==> src/rtl/apb_reg_slave.sv <==
// APB register responder: read-only ID at word 0, R/W words above it, programmable wait states.
// Define APB_SLV_PROTOCOL_CHECK_EN to build the sticky PROT_ERR protocol checker.
module apb_reg_slave #(
  parameter int          NUM_REGS    = 8,
  parameter int          WAIT_STATES = 0,
  parameter logic [31:0] ID_VALUE    = 32'hA5B0_0001
) (
  input  logic                   HCLK,
  input  logic                   HRESET,
  input  logic                   PSEL,
  input  logic                   PENABLE,
  input  logic                   PWRITE,
  input  logic [31:0]            PADDR,
  input  logic [31:0]            PWDATA,
  output logic [31:0]            PRDATA,
  output logic                   PREADY,
  output logic                   PSLVERR,
  output logic [NUM_REGS*32-1:0] REG_OUT,
  output logic                   PROT_ERR
);

  localparam int IW = $clog2(NUM_REGS);

  typedef enum logic [1:0] {S_IDLE, S_WAIT, S_RESP} state_e;

  state_e        state_q;
  logic [IW-1:0] idx_q;
  logic          valid_q;
  logic          write_q;
  logic [31:0]   wdata_q;
  logic [3:0]    cnt_q;
  logic [31:0]   prdata_q;
  logic          pready_q;
  logic          pslverr_q;
  logic [31:0]   regs_q [1:NUM_REGS-1];

  logic [9:0]    in_idx;
  logic          in_valid;
  logic          setup;
  logic          sel_valid;
  logic          sel_write;
  logic [IW-1:0] sel_idx;
  logic          err_d;
  logic [31:0]   rdata_d;
  logic          unused_addr_hi;

  assign in_idx         = PADDR[11:2];
  assign in_valid       = (PADDR[1:0] == 2'b00) && (int'(in_idx) < NUM_REGS);
  assign setup          = PSEL && !PENABLE;
  assign unused_addr_hi = ^PADDR[31:12];

  // Zero-wait responses are built from the live bus; otherwise from the latched setup.
  always_comb begin
    // NOTE: every output of a combinational block gets a default first so no path leaves it unassigned (that would infer a latch).
    sel_valid = valid_q;
    sel_write = write_q;
    sel_idx   = idx_q;
    if (state_q == S_IDLE) begin
      sel_valid = in_valid;
      sel_write = PWRITE;
      sel_idx   = in_idx[IW-1:0];
    end
    err_d   = !sel_valid || (sel_write && (sel_idx == '0));
    rdata_d = '0;
    if (!err_d && !sel_write) begin
      rdata_d = (sel_idx == '0) ? ID_VALUE : regs_q[sel_idx];
    end
  end

  // NOTE: sequential state uses non-blocking assignments so every flop samples pre-edge values.
  always_ff @(posedge HCLK) begin
    if (HRESET) begin
      state_q   <= S_IDLE;
      idx_q     <= '0;
      valid_q   <= 1'b0;
      write_q   <= 1'b0;
      wdata_q   <= '0;
      cnt_q     <= '0;
      prdata_q  <= '0;
      pready_q  <= 1'b0;
      pslverr_q <= 1'b0;
      // NOTE: the register file is architecturally visible on REG_OUT, so it is reset like any other state.
      for (int i = 1; i < NUM_REGS; i++) regs_q[i] <= '0;
    end else begin
      case (state_q)
        S_IDLE: begin
          if (setup) begin
            idx_q   <= in_idx[IW-1:0];
            valid_q <= in_valid;
            write_q <= PWRITE;
            wdata_q <= PWDATA;
            cnt_q   <= '0;
            if (WAIT_STATES == 0) begin
              state_q   <= S_RESP;
              pready_q  <= 1'b1;
              pslverr_q <= err_d;
              prdata_q  <= rdata_d;
            end else begin
              state_q <= S_WAIT;
            end
          end
        end
        S_WAIT: begin
          if (!PSEL) begin
            state_q <= S_IDLE;
          end else if (cnt_q == 4'(WAIT_STATES - 1)) begin
            state_q   <= S_RESP;
            pready_q  <= 1'b1;
            pslverr_q <= err_d;
            prdata_q  <= rdata_d;
          end else begin
            cnt_q <= cnt_q + 4'd1;
          end
        end
        S_RESP: begin
          // A dropped PSEL here is an abort: the write is discarded.
          if (PSEL && write_q && !pslverr_q) regs_q[idx_q] <= wdata_q;
          state_q   <= S_IDLE;
          pready_q  <= 1'b0;
          pslverr_q <= 1'b0;
          prdata_q  <= '0;
        end
        default: state_q <= S_IDLE;
      endcase
    end
  end

  assign PRDATA  = prdata_q;
  assign PREADY  = pready_q;
  assign PSLVERR = pslverr_q;

  assign REG_OUT[31:0] = ID_VALUE;
  for (genvar g = 1; g < NUM_REGS; g++) begin : g_reg_out
    assign REG_OUT[32*g +: 32] = regs_q[g];
  end

`ifdef APB_SLV_PROTOCOL_CHECK_EN
  logic [31:0] addr_q;
  logic        prot_q;

  always_ff @(posedge HCLK) begin
    if (HRESET) begin
      addr_q <= '0;
      prot_q <= 1'b0;
    end else begin
      if ((state_q == S_IDLE) && setup) addr_q <= PADDR;
      if ((state_q == S_IDLE) && PSEL && PENABLE) prot_q <= 1'b1;
      if ((state_q != S_IDLE) &&
          (!PSEL || (PADDR != addr_q) || (PWRITE != write_q) || (PWDATA != wdata_q))) begin
        prot_q <= 1'b1;
      end
    end
  end

  assign PROT_ERR = prot_q;
`else
  assign PROT_ERR = 1'b0;
`endif

endmodule

==> config.mk <==
export PLATFORM = asap7
export DESIGN_NAME = apb_reg_slave
export DESIGN_NICKNAME = d
export VERILOG_FILES = /design/src/rtl/apb_reg_slave.sv
export SDC_FILE = /design/constraint.sdc
export NUM_CORES = 1
export LEC_CHECK = 0
export BUFFER_PORTS_ARGS = -buffer_cell BUFx2_ASAP7_75t_R
export CAP_MARGIN = 30
export CORE_MARGIN = 0.75
export CORE_UTILIZATION = 25
export CORNER = BC
export DETAILED_ROUTE_END_ITERATION = 12
export SKIP_CTS_REPAIR_TIMING = 1
export SLEW_MARGIN = 20
export SYNTH_ARGS = -nofsm -noshare
export SYNTH_HDL_FRONTEND = slang
export SYNTH_SLANG_ARGS = --single-unit
export TNS_END_PERCENT = 10
==> constraint.sdc <==
# times in ps, capacitances in fF
create_clock -name HCLK -period 410 [get_ports HCLK]
set_input_delay 82 -clock HCLK [delete_from_list [all_inputs] [get_ports HCLK]]
set_output_delay 82 -clock HCLK [all_outputs]
set_load 3 [all_outputs]
# == Word-level counts from Yosys, hierarchy flattened ==
# Memory sizes are Yosys's and may differ from the RTL's.
# Index checks and enable logic that the tools add are counted.
# classes
reduce_logical,22
n_mul,0
n_addsub,1
n_bitwise,0
eq_ne,8
muxes,34
n_lt_le_gt_ge,1
div_mod_pow,0
shifts,0
# ops
op,count
$mux W32,6
$pmux W32 S3,1
$reduce_or A32 Y1,1
$mux W1,15
$mux W4,3
$lt A10 B4 Y1 const B,1
$ne A2 B2 Y1 const B,4
$pmux W4 S2,1
$reduce_and A4 Y1,2
$logic_and A1 B1 Y1,6
$mux W2,3
$mux W3,2
$pmux W1 S3,2
$logic_not A1 Y1,5
$add A4 B1 Y4 const B,1
$eq A4 B4 Y1 const B,1
$logic_not A2 Y1,2
$pmux W2 S2,1
$reduce_and A2 Y1,2
$logic_not A3 Y1,1
$ne A3 B3 Y1 const B,1
$reduce_bool A3 Y1,1
$eq A2 B1 Y1 const B,1
$eq A2 B2 Y1 const B,1
2 further kinds,2
# totals
elab_cells,76
input_bits,69
latch_bits,0
ramBits,224
rom_bits,0
memories,1
output_inout_bits,291
ff_bits,77
# memory_table
name,depth,width,rd,rd_ports_with_merged_regs,write_ports,line,text
regs_q,7,32,8,0,7,35,logic [31:0] regs_q [1:NUM_REGS-1];

# == Longest topological paths before layout ==
# Gate-level depths: netlist of the first run.
# depth
ltp_word,11
depth_mapped,10
depth_no_buf,7

# == Worst setup path before layout of the first run ==
# Ideal clock, no wire load.
# synth_timing
path_kind,input to register
from,in PADDR[7]
to,"reg prdata_q[10], in the netlist PRDATA[10]"
path_stages,9
setup_slack_ps,150.0
arrival_time_ps,247.0
required_time_ps,397.0
n_path_buf,3
setup_ps,13.0
cell_sequence,OR4x1 -> OR4x1 -> OR3x1 -> OR2x2 -> BUFx6f -> OR2x2 -> BUFx6f -> BUFx12f -> OAI22x1
# synth_via
elab_chain_cells,11
word_cells_on_any_way,12
classes_between,1 x order compare; 6 x mux; 5 x reduce/logical
# synth_rtl
item,line,text
"start, declared",13,"input logic [31:0] PADDR,"
$lt A10 B4 Y1 (*),48,assign in_valid = (PADDR[1:0] == 2'b00) && (int'(in_idx) < NUM_REGS);
$logic_and A1 B1 Y1 (*),48,
$mux W1 (*),58,if (state_q == S_IDLE) begin
$logic_not A1 Y1 (*),63,err_d = !sel_valid || (sel_write && (sel_idx == '0));
$logic_or A1 B1 Y1 (*),63,
$logic_not A1 Y1 (*),65,if (!err_d && !sel_write) begin
$logic_and A1 B1 Y1 (*),65,
$mux W32 (*),65,
$mux W32,106,end else if (cnt_q == 4'(WAIT_STATES - 1)) begin
$mux W32,104,if (!PSEL) begin
$pmux W32 S3 (*),85,case (state_q)
"end signal, assigned",97,prdata_q <= rdata_d;
"end signal, assigned",110,prdata_q <= rdata_d;
"end, declared",32,logic [31:0] prdata_q;
# Mark *: on every way between the ends. The rest lies on a longest branch, timed or not. The select of a mux whose other input is x is not followed.
# A chain may end at the register's enable or synchronous reset.

# == Worst setup path after layout of the first run ==
# layout_timing
from,reg state_q[1]
to,"reg prdata_q[25], in the netlist PRDATA[25]"
# layout_via
elab_chain_cells,11
word_cells_on_any_way,25
classes_between,5 x eq/ne; 9 x mux; 10 x reduce/logical; 1 x memory
# layout_rtl
item,line,text
"start, declared",26,state_e state_q;
"start signal, assigned",73,state_q <= S_IDLE;
"start signal, assigned",94,state_q <= S_RESP;
"start signal, assigned",99,state_q <= S_WAIT;
branches (longest 11 deep; another with $mem_v2 Z7 W32),--,
# Parallel ways; which one is timed is not known. The select of a mux whose other input is x is not followed.

==> results of run 1 <==
[metal layers]
| metal | wire [um] | vias up | part of all wire (%) |
|---|---|---|---|
| M7 | 0 | - | 0 |
| M6 | 0 | 0 | 0 |
| M5 | 272 | 0 | 3.4 |
| M4 | 860 | 231 | 11 |
| M3 | 3740 | 1558 | 47 |
| M2 | 3120 | 10300 | 39 |
| M1 | - | 6512 | - |
[worst max-delay path: cells and delay by family, from the launching register on]
kind            cells  cell delay (ps)
simple gates        3               76
compound gates      3               65
buf+inv             2               75
flops               1               61
[sequential cells by signal (all words and copies together), names as in the netlist]
name     flops
state_q      1
PRDATA      32
PSLVERR      1
wdata_q     32
regs_q     248
idx_q        3
write_q      1
[logic make-up (layout without fill, tap and decap cells)]
| logic type | Yosys count | after routing | share of synthesized area (%) |
|---|---|---|---|
| AO/OA/AOI/OAI | 621 | 621 | 31.4 |
| buffers and inverters | 495 | 644 | 12.7 |
| AND/OR/NAND/NOR | 397 | 397 | 15.3 |
| flip-flops | 318 | 318 | 40.6 |
| other | 2 | 33 | 0.0383 |
[power by group through the flow]
stage / combinational [mW] / clock [mW] / sequential, mW
after floorplan: 0.260 / 0 / 1.25
after global placement: 0.251 / 0 / 1.29
after detailed placement: 0.253 / 0 / 1.29
after CTS: 0.254 / 0.965 / 1.25
after global routing: 0.267 / 0.999 / 1.25
final: 0.258 / 0.961 / 1.25
[layout make-up]
cell class                      count  share of cell area, %
Tie cell                           33                  0.565
Clock inverter                      6                  0.314
Multi-Input combinational cell   1018                   41.8
Tap cell                          278                   3.17
Timing Repair Buffer              346                   10.5
Inverter                          266                   4.58
Clock buffer                       26                   2.81
Sequential cell                   318                   36.3
[worst max-delay path by stage]
stage                           from         end  slack [ps]
after floorplan             PADDR[7]  PRDATA[10]         150
after global placement      PADDR[3]  PRDATA[23]          82
after detailed placement    PADDR[3]  PRDATA[23]          73
after CTS                 state_q[1]  PRDATA[15]          82
after global routing      state_q[1]  PRDATA[27]          69
final                     state_q[1]  PRDATA[25]          73
[synth_stat cells, types with 3 or more instances]
master,instances
OR2x2,8
INVx2,3
OR3x1,235
OA21x2,50
AND3x1,39
OA22x2,23
BUFx2,211
BUFx3,14
DFFHQNx1,318
OAI21x1,228
NAND2x1,49
AO221x1,47
NOR2x1,5
OA222x2,7
OAI22x1,36
OA211x2,52
AOI21x1,28
AND2x2,54
AO32x1,31
AO21x1,119
INVx1,263
==> impl_results.md, run 1 <==
* Synth area leader: DFFHQNx1
* Drc violations at 0
* RD Place Congestion at around 0.56
* Rel. slew slack at roughly 18%
* M3 Use GR at 18.4%
* Initial Utilization at 25.3%
* DP HPWL at approximately 5400 um
* FF-to-FF path depth at 8
* Min Clock Period, post-route at 337 ps
* Avg Cell Area, Syn at 0.125 um^2
* Crit path arrival time at just under 400 ps
* R2R Setup Slk at 73 ps
* Pint at 1.82 mW
* # fillers at 4,064
* Root Buffer: BUFx8
* R2r endpoint: PRDATA[25]
* Tot Pwr at 2.47 mW
* Post-DP Area at 247 um^2
* Crit end category: flip-flop
* Row count at between 100 and 150
* P per Cell Area at 9650 nW/um^2
* Die Footprint at 1010 um^2
* Fmax at around 3.0 GHz
* Number of H-tree levels at 1
* Cells after synthesis at 1,833
* Vias at 18,600
* Ys flop type: DFFHQNx1
* Reg power frac at 50.6%
* Max clock buf depth at 3
* First-pass GRT wire length at ~11,000 um
* Area Growth Syn to Fin at 11.8%
* Final WL at 7990 um
* M4 Use GR at 2.43%
* Reg2reg start: state_q[1]
* GRT Residual Overflow at 0
* Hold EP: wdata_q[2]
* Asr flop ratio synth at 0%
* GRT Max-Usage Layer: M2
* Slowest CP cell: DFFHQNx2
* TritonCTS Buffers at 19
* Setup slack at placement at 73.5 ps
* Post-synth top area share at 40.6%
* Sequential element share of the synthesized area at 40.6%
* Switching power at 650 uW
* Comb pwr share at a little over a tenth
* Vias in the first global route at between 15,000 and 20,000
* Crit Path Max Fanout at 57
* Clock share of power at 39.0%
* Die Ht at 31.7 um
* Worst Skew at approximately 6.9 ps
* Nets@finish at 2,071
* Sw frac at 26.4%
* Startpoint Class: flip-flop
* Unrepaired setup endpoints after global routing: false
* Final hold viol count at 0
* Clock slew at reported path FFs at 19 ps
* WHS at 30.8 ps
* Util after Layout at 28.2%
* Final period utilization at 82.1%
* Top post-synthesis cells by area: DFFHQNx1 (41%), OAI21x1 (12%), OR3x1 (9.0%)
* Iteration count of the initial detailed-routing pass at 4
* Post-Syn Area at 229 um^2
* Share of cells above drive strength 1 at 28.9%
* Final WS setup at 73.2 ps
* Req. time, crit path at 461 ps
* #FFs+latches synth at 318
* Final Setup Violations at 0
* Max-slew violation count at 0
* Setup Crit Path Kind: reg2reg
* N_diodes at 0
* Multi-input logic area at between 100 and 150 um^2
* Core area at 905 um^2
* DP Cell Count at 2,258
* Register Area at 92.8 um^2
* Hold/Removal Path Class: in2reg
* Fin area at 255 um^2
* DR vias/cell at 8.10
* Clock sink count at 318
* I/O Buffers at 306
* Leakage at ~160 nW
* Post-route ant nets at 0
* Commonest cells after routing, fill and taps aside: DFFHQNx1 (315), BUFx2 (306), INVx1 (262)
* Cell Count, Final, Fillers Out at 2,291
* Synthesis Warnings at 1
* Total Neg Setup Slack at 0 ps
* Maximum vdd drop at 3.34 mV
* Die Wd at 31.7 um
* Hold Path Cell Cnt at 2
* Hold_sp: PWDATA[2]
* Max-cap violations at 0
* CP max stage delay at 61 ps
* DR WL/cell at 3.49 um
* DR iter-0 viols at 421
* Worst-path cell chain: BUFx3 -> NAND2x1 -> AND2x2 -> NAND2x2 -> BUFx6f -> OA22x2 -> AO32x1 -> OAI22x1
* Commonest non-fill, non-tap cell in the layout: DFFHQNx1
* # IOs at 360
* Worst-Skew Late Latency at 68 ps
* Yosys cell types at 31
* Status: complete, no violations
* GRT Total Usage at 9.17%
* M2 track demand over resource at 21.9%
* CTS tree: done
* Largest net degree at the start of global routing at 125
* Worst slew pin tran at 263 ps
No activity file was read; power rests on OpenSTA's default activity.
==> inputs of run 2 (changes only) <==
Settings changed: ABC_AREA set to 1.
Clock period 410 ps to 293 ps, I/O delays scaled along.
==> run 2 against run 1 <==
Net effect: clock skew is 0.39 ps higher; cell area increased by 17%; wire length grew 0.20%; critical path type unchanged.
==> impl_results.md, run 2 <==
* Core area at 1040 um^2 (+15%)
* CP most frequent cell: NAND3x1
* Most flop-heavy register: regs_q
* DP HPWL at 5960 um (+10%)
* Util after Layout at 28.7% (+0.44 points)
* Worst Skew at 7.27 ps (+0.391 ps)
* Yosys cell types at 25 (-19%)
* GRT Residual Overflow at 0 (unchanged)
* Hold/Removal Path Class: in2reg
* Max clock buf depth at 3 (unchanged)
* Ys flop type: DFFHQNx1
* R2r endpoint: PRDATA[4]
* Initial Utilization at 25.2% (-0.027 points)
* Reg2reg start: state_q[1]
* Synth top cells by count: OAI21x1 (365), DFFHQNx1 (318), INVx1 (301), NAND3x1 (300), AOI21x1 (234)
* Startpoint Class: flip-flop
* Status: complete, no violations
* GRT Total Usage at 8.18% (-0.99 points)
* DP Cell Count at 2,474 (+9.6%)
* Commonest non-fill, non-tap cell in the layout: OAI21x1
* Max-cap violations at 0 (unchanged)
* Crit path arrival time at 339 ps (-49 ps)
* CTS tree: done
* Area Growth Syn to Fin at 13.6%
* Maximum vdd drop at 5.12 mV (+53%)
* R2R Setup Slk at 8 ps (-66 ps)
* Share of cells above drive strength 1 at 22.6% (-6.3 points)
* Max-slew violation count at 0 (unchanged)
* Crit end category: flip-flop
* Setup Crit Path Kind: reg2reg
* Req. time, crit path at 346 ps (-115 ps)
* Asr flop ratio synth at 0% (unchanged)
* Row count at 119 (+7.2%)
* Vias in the first global route at 16,600 (-1.4%)
* Min Clock Period, post-route at 285 ps (-51.4 ps)
* Largest net degree at the start of global routing at 93 (-26%)
* Clock sink count at 318 (unchanged)
* Fmax at 3.50 GHz (+18%)
* Die Ht at 33.9 um (+6.8%)
* #FFs+latches synth at 318 (unchanged)
* Commonest cells after routing, fill and taps aside: OAI21x1 (365), DFFHQNx1 (317), BUFx2 (307)
* # IOs at 360 (unchanged)
* Sequential element share of the synthesized area at 35.3% (-5.2 points)
* # fillers at 4,794 (+18%)
* Post-DP Area at 290 um^2 (+17%)
* CP bufs+invs at 2 (unchanged)
* Worst-path cell chain: INVx6 -> NOR2x2 -> AO21x1 -> BUFx3 -> NAND3x1 -> NAND3x1 -> AOI21x1
* Hold EP: idx_q[2]
* Die Footprint at 1150 um^2 (+14%)
* DR vias/cell at 7.47 (-7.8%)
* Avg Cell Area, Syn at 0.133 um^2 (+6.8%)
* Slowest CP cell: DFFHQNx2
* Vias at 18,700 (+0.86%)
* Top delay family on crit path: simple AND/OR/NAND/NOR gates
* Count leader, synth: OAI21x1
* Multi-input logic area at 142 um^2 (+33%)
* Clock slew at reported path FFs at 17 ps (about the same)
* Cell Count, Final, Fillers Out at 2,507 (+9.4%)
* I/O Buffers at 306 (unchanged)
* Total Neg Setup Slack at 0 ps (unchanged)
* CP max stage delay at 53 ps (-9 ps)
* Final period utilization at 97.4% (+15 points)
* Iteration count of the initial detailed-routing pass at 4 (unchanged)
* DR WL/cell at 3.19 um (-8.4%)
* Number of H-tree levels at 1 (unchanged)
* Worst slew pin tran at 229 ps (-34.1 ps)
* WHS at 8.33 ps (-22.4 ps)
* Hold_sp: PADDR[4]
* Worst-Skew Late Latency at 69 ps (about the same)
* DR iter-0 viols at 271 (-36%)
* Max FFs per register at 248 (unchanged)
* Final hold viol count at 0 (unchanged)
* Final WL at 8010 um (+0.20%)
* Leakage at 181 nW (+17%)
* Synth area leader: DFFHQNx1
* Fin area at 298 um^2 (+17%)
* N_diodes at 0 (unchanged)
* Post-synth top area share at 35.3% (-5.2 points)
* Top post-synthesis cells by area: DFFHQNx1 (35%), NAND3x1 (18%), OAI21x1 (16%)
* Cells after synthesis at 1,969 (+7.4%)
* Post-route ant nets at 0 (unchanged)
* Rel. slew slack at 28.4% (+11 points)
* P per Cell Area at 12,000 nW/um^2 (+24%)
* Register Area at 92.7 um^2 (about the same)
* TritonCTS Buffers at 19 (unchanged)
* Final Setup Violations at 0 (unchanged)
* Post-Syn Area at 262 um^2 (+15%)
* Nets@finish at 2,266 (+9.4%)
* Hold Path Cell Cnt at 2 (unchanged)
* Crit Path Max Fanout at 26 (-54%)
* First-pass GRT wire length at 11,300 um (+2.0%)
* RD Place Congestion at 0.553 (-0.75%)
* FF-to-FF path depth at 7 (-1)
* Root Buffer: BUFx8
* Drc violations at 0 (unchanged)
* Synthesis Warnings at 1 (unchanged)
* Die Wd at 33.9 um (+6.8%)
[run 2: how the worst max path moves through the flow]
stage	start	cells past startpoint	endpoint	slack, ps
floorplan	HRESET	7	regs_q[1][23]	63
global placement	PADDR[4]	8	PRDATA[26]	34
detailed placement	PADDR[4]	8	PRDATA[20]	33
CTS	state_q[1]	7	PRDATA[11]	38
global route	state_q[1]	8	PRDATA[3]	-0.1
finish	state_q[1]	7	PRDATA[4]	8
[run 2: logic make-up after synthesis]
| family | synth area share (%) |
|---|---|
| AOI/OAI and AO/OA | 30.8 |
| buffers and inverters | 10.8 |
| DFF | 35.3 |
| other | 0.0333 |
| and+or+nand+nor | 23.0 |
[run 2: report_power, final]
group	leakage [nW]	switching [mW]	internal (mW)
registers	51.6	0.0229	1.68
logic	122	0.358	0.132
clock network	7.90	0.622	0.755
[run 2: per-stage QoR]
step,worst slack (ps),power [mW]
after floorplan,63.0,2.17
after global placement,33.7,2.25
after detailed placement,33.3,2.25
after CTS,38.3,3.59
after global routing,-0.110,3.64
final,7.59,3.57
[run 2: layer usage]
metal / up-vias / global-route usage (%) / wire [um]
M1: 6862 / - / -
M2: 10600 / 19.0 / 3130
M3: 1083 / 16.9 / 3940
M4: 200 / 1.95 / 637
M5: 0 / 1.75 / 305
M6: 0 / 0 / 0
M7: - / 0 / 0
[run 2: cell type report]
type / count / area share [%]
flip-flops and latches: 318 / 31.1
multi-input cells: 1146 / 47.6
well taps: 298 / 2.92
repair buffers: 376 / 10.7
tie cells: 33 / 0.484
clock buffers: 30 / 2.65
clock inverters: 3 / 0.0734
inverters: 303 / 4.49
[run 2: worst register-to-register path: cells and delay by family, from the launching register on]
kind	cells	stage delay (ps)
AOI/OAI and AO/OA	2	39
buffers and inverters	2	45
DFF	1	53
and+or+nand+nor	3	134
==> inputs of run 3 (changes only) <==
Settings changed: SETUP_SLACK_MARGIN set to 10.0.
==> run 3 against run 2 <==
Net effect: final cell count is essentially flat; worst hold slack lost 0.48 ps; largest cell class unchanged; clock skew is 0.20 ps higher; sequential share of layout area decreased by 0.052 points; sequential power is essentially flat; core utilization about the same; critical path depth is the same.
==> impl_results.md, run 3 (synthesized netlist as in run 2, its figures left out) <==
* Status: complete, no violations
* Die Ht at 33.9 um (unchanged)
* Row count at 119 (unchanged)
* Drc violations at 0 (unchanged)
* M3 Use GR at 16.9% (unchanged)
* M2 track demand over resource at 19.0% (unchanged)
* Most flop-heavy register: regs_q
* Post-route ant nets at 0 (unchanged)
* I/O Buffers at 306 (unchanged)
* Die Wd at 33.9 um (unchanged)
* Crit end category: flip-flop
* Final WL at 8010 um (about the same)
* Final hold viol count at 0 (unchanged)
* Max-slew violation count at 0 (unchanged)
* Final Setup Violations at 0 (unchanged)
* Clock share of power at 38.5% (about the same)
* GRT Residual Overflow at 0 (unchanged)
* DR iter-0 viols at 267 (-1.5%)
* Worst Skew at 7.47 ps (+0.203 ps)
* Worst-Skew Late Latency at 69 ps (about the same)
* Max FFs per register at 248 (unchanged)
* Core area at 1040 um^2 (unchanged)
* Share of cells above drive strength 1 at 22.7% (+0.070 points)
* Worst slew pin tran at 187 ps (-42.3 ps)
* First-pass GRT wire length at 11,300 um (unchanged)
* Commonest non-fill, non-tap cell in the layout: OAI21x1
* WHS at 7.85 ps (-0.476 ps)
* Initial Utilization at 25.2% (unchanged)
* DP HPWL at 5960 um (unchanged)
* Crit Path Max Fanout at 26 (unchanged)
* CP max stage delay at 53 ps (about the same)
* N_diodes at 0 (unchanged)
* Setup Crit Path Kind: reg2reg
* Multi-input logic area at 142 um^2 (unchanged)
* Commonest cells after routing, fill and taps aside: OAI21x1 (365), DFFHQNx1 (317), BUFx2 (307)
* Iteration count of the initial detailed-routing pass at 4 (unchanged)
* Top delay family on crit path: simple AND/OR/NAND/NOR gates
* GRT Total Usage at 8.18% (unchanged)
* GRT Max-Usage Layer: M2
* Number of H-tree levels at 1 (unchanged)
* Hold/Removal Path Class: in2reg
* Final period utilization at 98.1% (+0.73 points)
* Reg power frac at 47.7% (about the same)
* Unrepaired setup endpoints after global routing: true
* CP most frequent cell: NAND3x1
* # fillers at 4,794 (unchanged)
* Maximum vdd drop at 5.11 mV (-0.30%)
* Startpoint Class: flip-flop
* Max-cap violations at 0 (unchanged)
* CTS tree: done
* Largest net degree at the start of global routing at 93 (unchanged)
* Vias at 18,700 (-0.18%)
* Clock sink count at 318 (unchanged)
* Rel. slew slack at 41.7% (+13 points)
* Die Footprint at 1150 um^2 (unchanged)
* DR vias/cell at 7.45 (-0.26%)
* Slowest CP cell: DFFHQNx2
* Max clock buf depth at 3 (unchanged)
* Crit path arrival time at 341 ps (+2 ps)
* Nets@finish at 2,268 (+0.088%)
* Leakage at 182 nW (+0.26%)
* Comb pwr share at 13.8% (about the same)
* Vias in the first global route at 16,600 (unchanged)
* Sw frac at 28.1% (-0.032 points)
* CP bufs+invs at 2 (unchanged)
* Register Area at 92.7 um^2 (unchanged)
* M4 Use GR at 1.95% (unchanged)
* Pint at 2.57 mW (+0.11%)
* Area Growth Syn to Fin at 13.8%
* Worst-path cell chain: INVx6 -> NOR2x2 -> AO21x1 -> BUFx3 -> NAND3x1 -> NAND3x1 -> AOI21x1
* Switching power at 1.00 mW (about the same)
* Root Buffer: BUFx8
* Fmax at 3.48 GHz (-0.74%)
* Clock slew at reported path FFs at 18 ps (about the same)
* RD Place Congestion at 0.553 (unchanged)
* P per Cell Area at 12,000 nW/um^2 (-0.10%)
* Req. time, crit path at 346 ps (about the same)
* Total Neg Setup Slack at 0 ps (unchanged)
* TritonCTS Buffers at 19 (unchanged)
* # IOs at 360 (unchanged)
* DR WL/cell at 3.19 um (about the same)
* Min Clock Period, post-route at 288 ps (+2.14 ps)
run 3: cell count changes in the layout (fill, tap and decap cells not counted):
cell / previous run / this run
BUFx8: 3 / 4
BUFx16f: 16 / 17
run 3: per-layer routing:
metal  routed length, um  part of all wire, %
M2                  3120                   39
M3                  3930                   49
M4                   655                  8.2
M5                   303                  3.8
M6                     0                    0
M7                     0                    0
run 3: path summary, 6_finish.rpt:
| kind | cells after the start | endpoint | start | slack [ps] |
|---|---|---|---|---|
| setup / recovery | 7 | PRDATA[4] | state_q[1] | 5 |
| hold / removal | 2 | idx_q[2] | PADDR[4] | 8 |
| setup reg to reg | 7 | PRDATA[4] | state_q[1] | 5 |
| hold reg to reg | 1 | regs_q[0][2] | wdata_q[2] | 29 |
run 3: final cells by class:
class                      instances  share of cell area [%]
clock buffer                      30                    2.64
multi-input combinational       1146                    47.5
inverter                         303                    4.48
tie                               33                   0.483
timing repair buffer             378                    10.9
tap                              298                    2.91
sequential                       318                    31.1
clock inverter                     3                  0.0733
run 3: through the flow:
stage	instances	utilization (%)	instance area (um^2)	setup WS (ps)	power, mW
after floorplan	2000	-	264	63.0	2.17
after global placement	2474	27.9	290	33.7	2.25
after detailed placement	2474	27.9	290	33.3	2.25
after CTS	2507	28.7	298	38.3	3.59
after global routing	2509	28.7	299	8.69	3.65
final	2509	28.7	299	5.45	3.57
run 3: power groups by stage:
stage	combinational [mW]	sequential [mW]	clock, mW
after floorplan	0.411	1.76	0
after global placement	0.492	1.76	0
after detailed placement	0.492	1.76	0
after CTS	0.493	1.71	1.39
after global routing	0.515	1.70	1.43
final	0.494	1.70	1.38
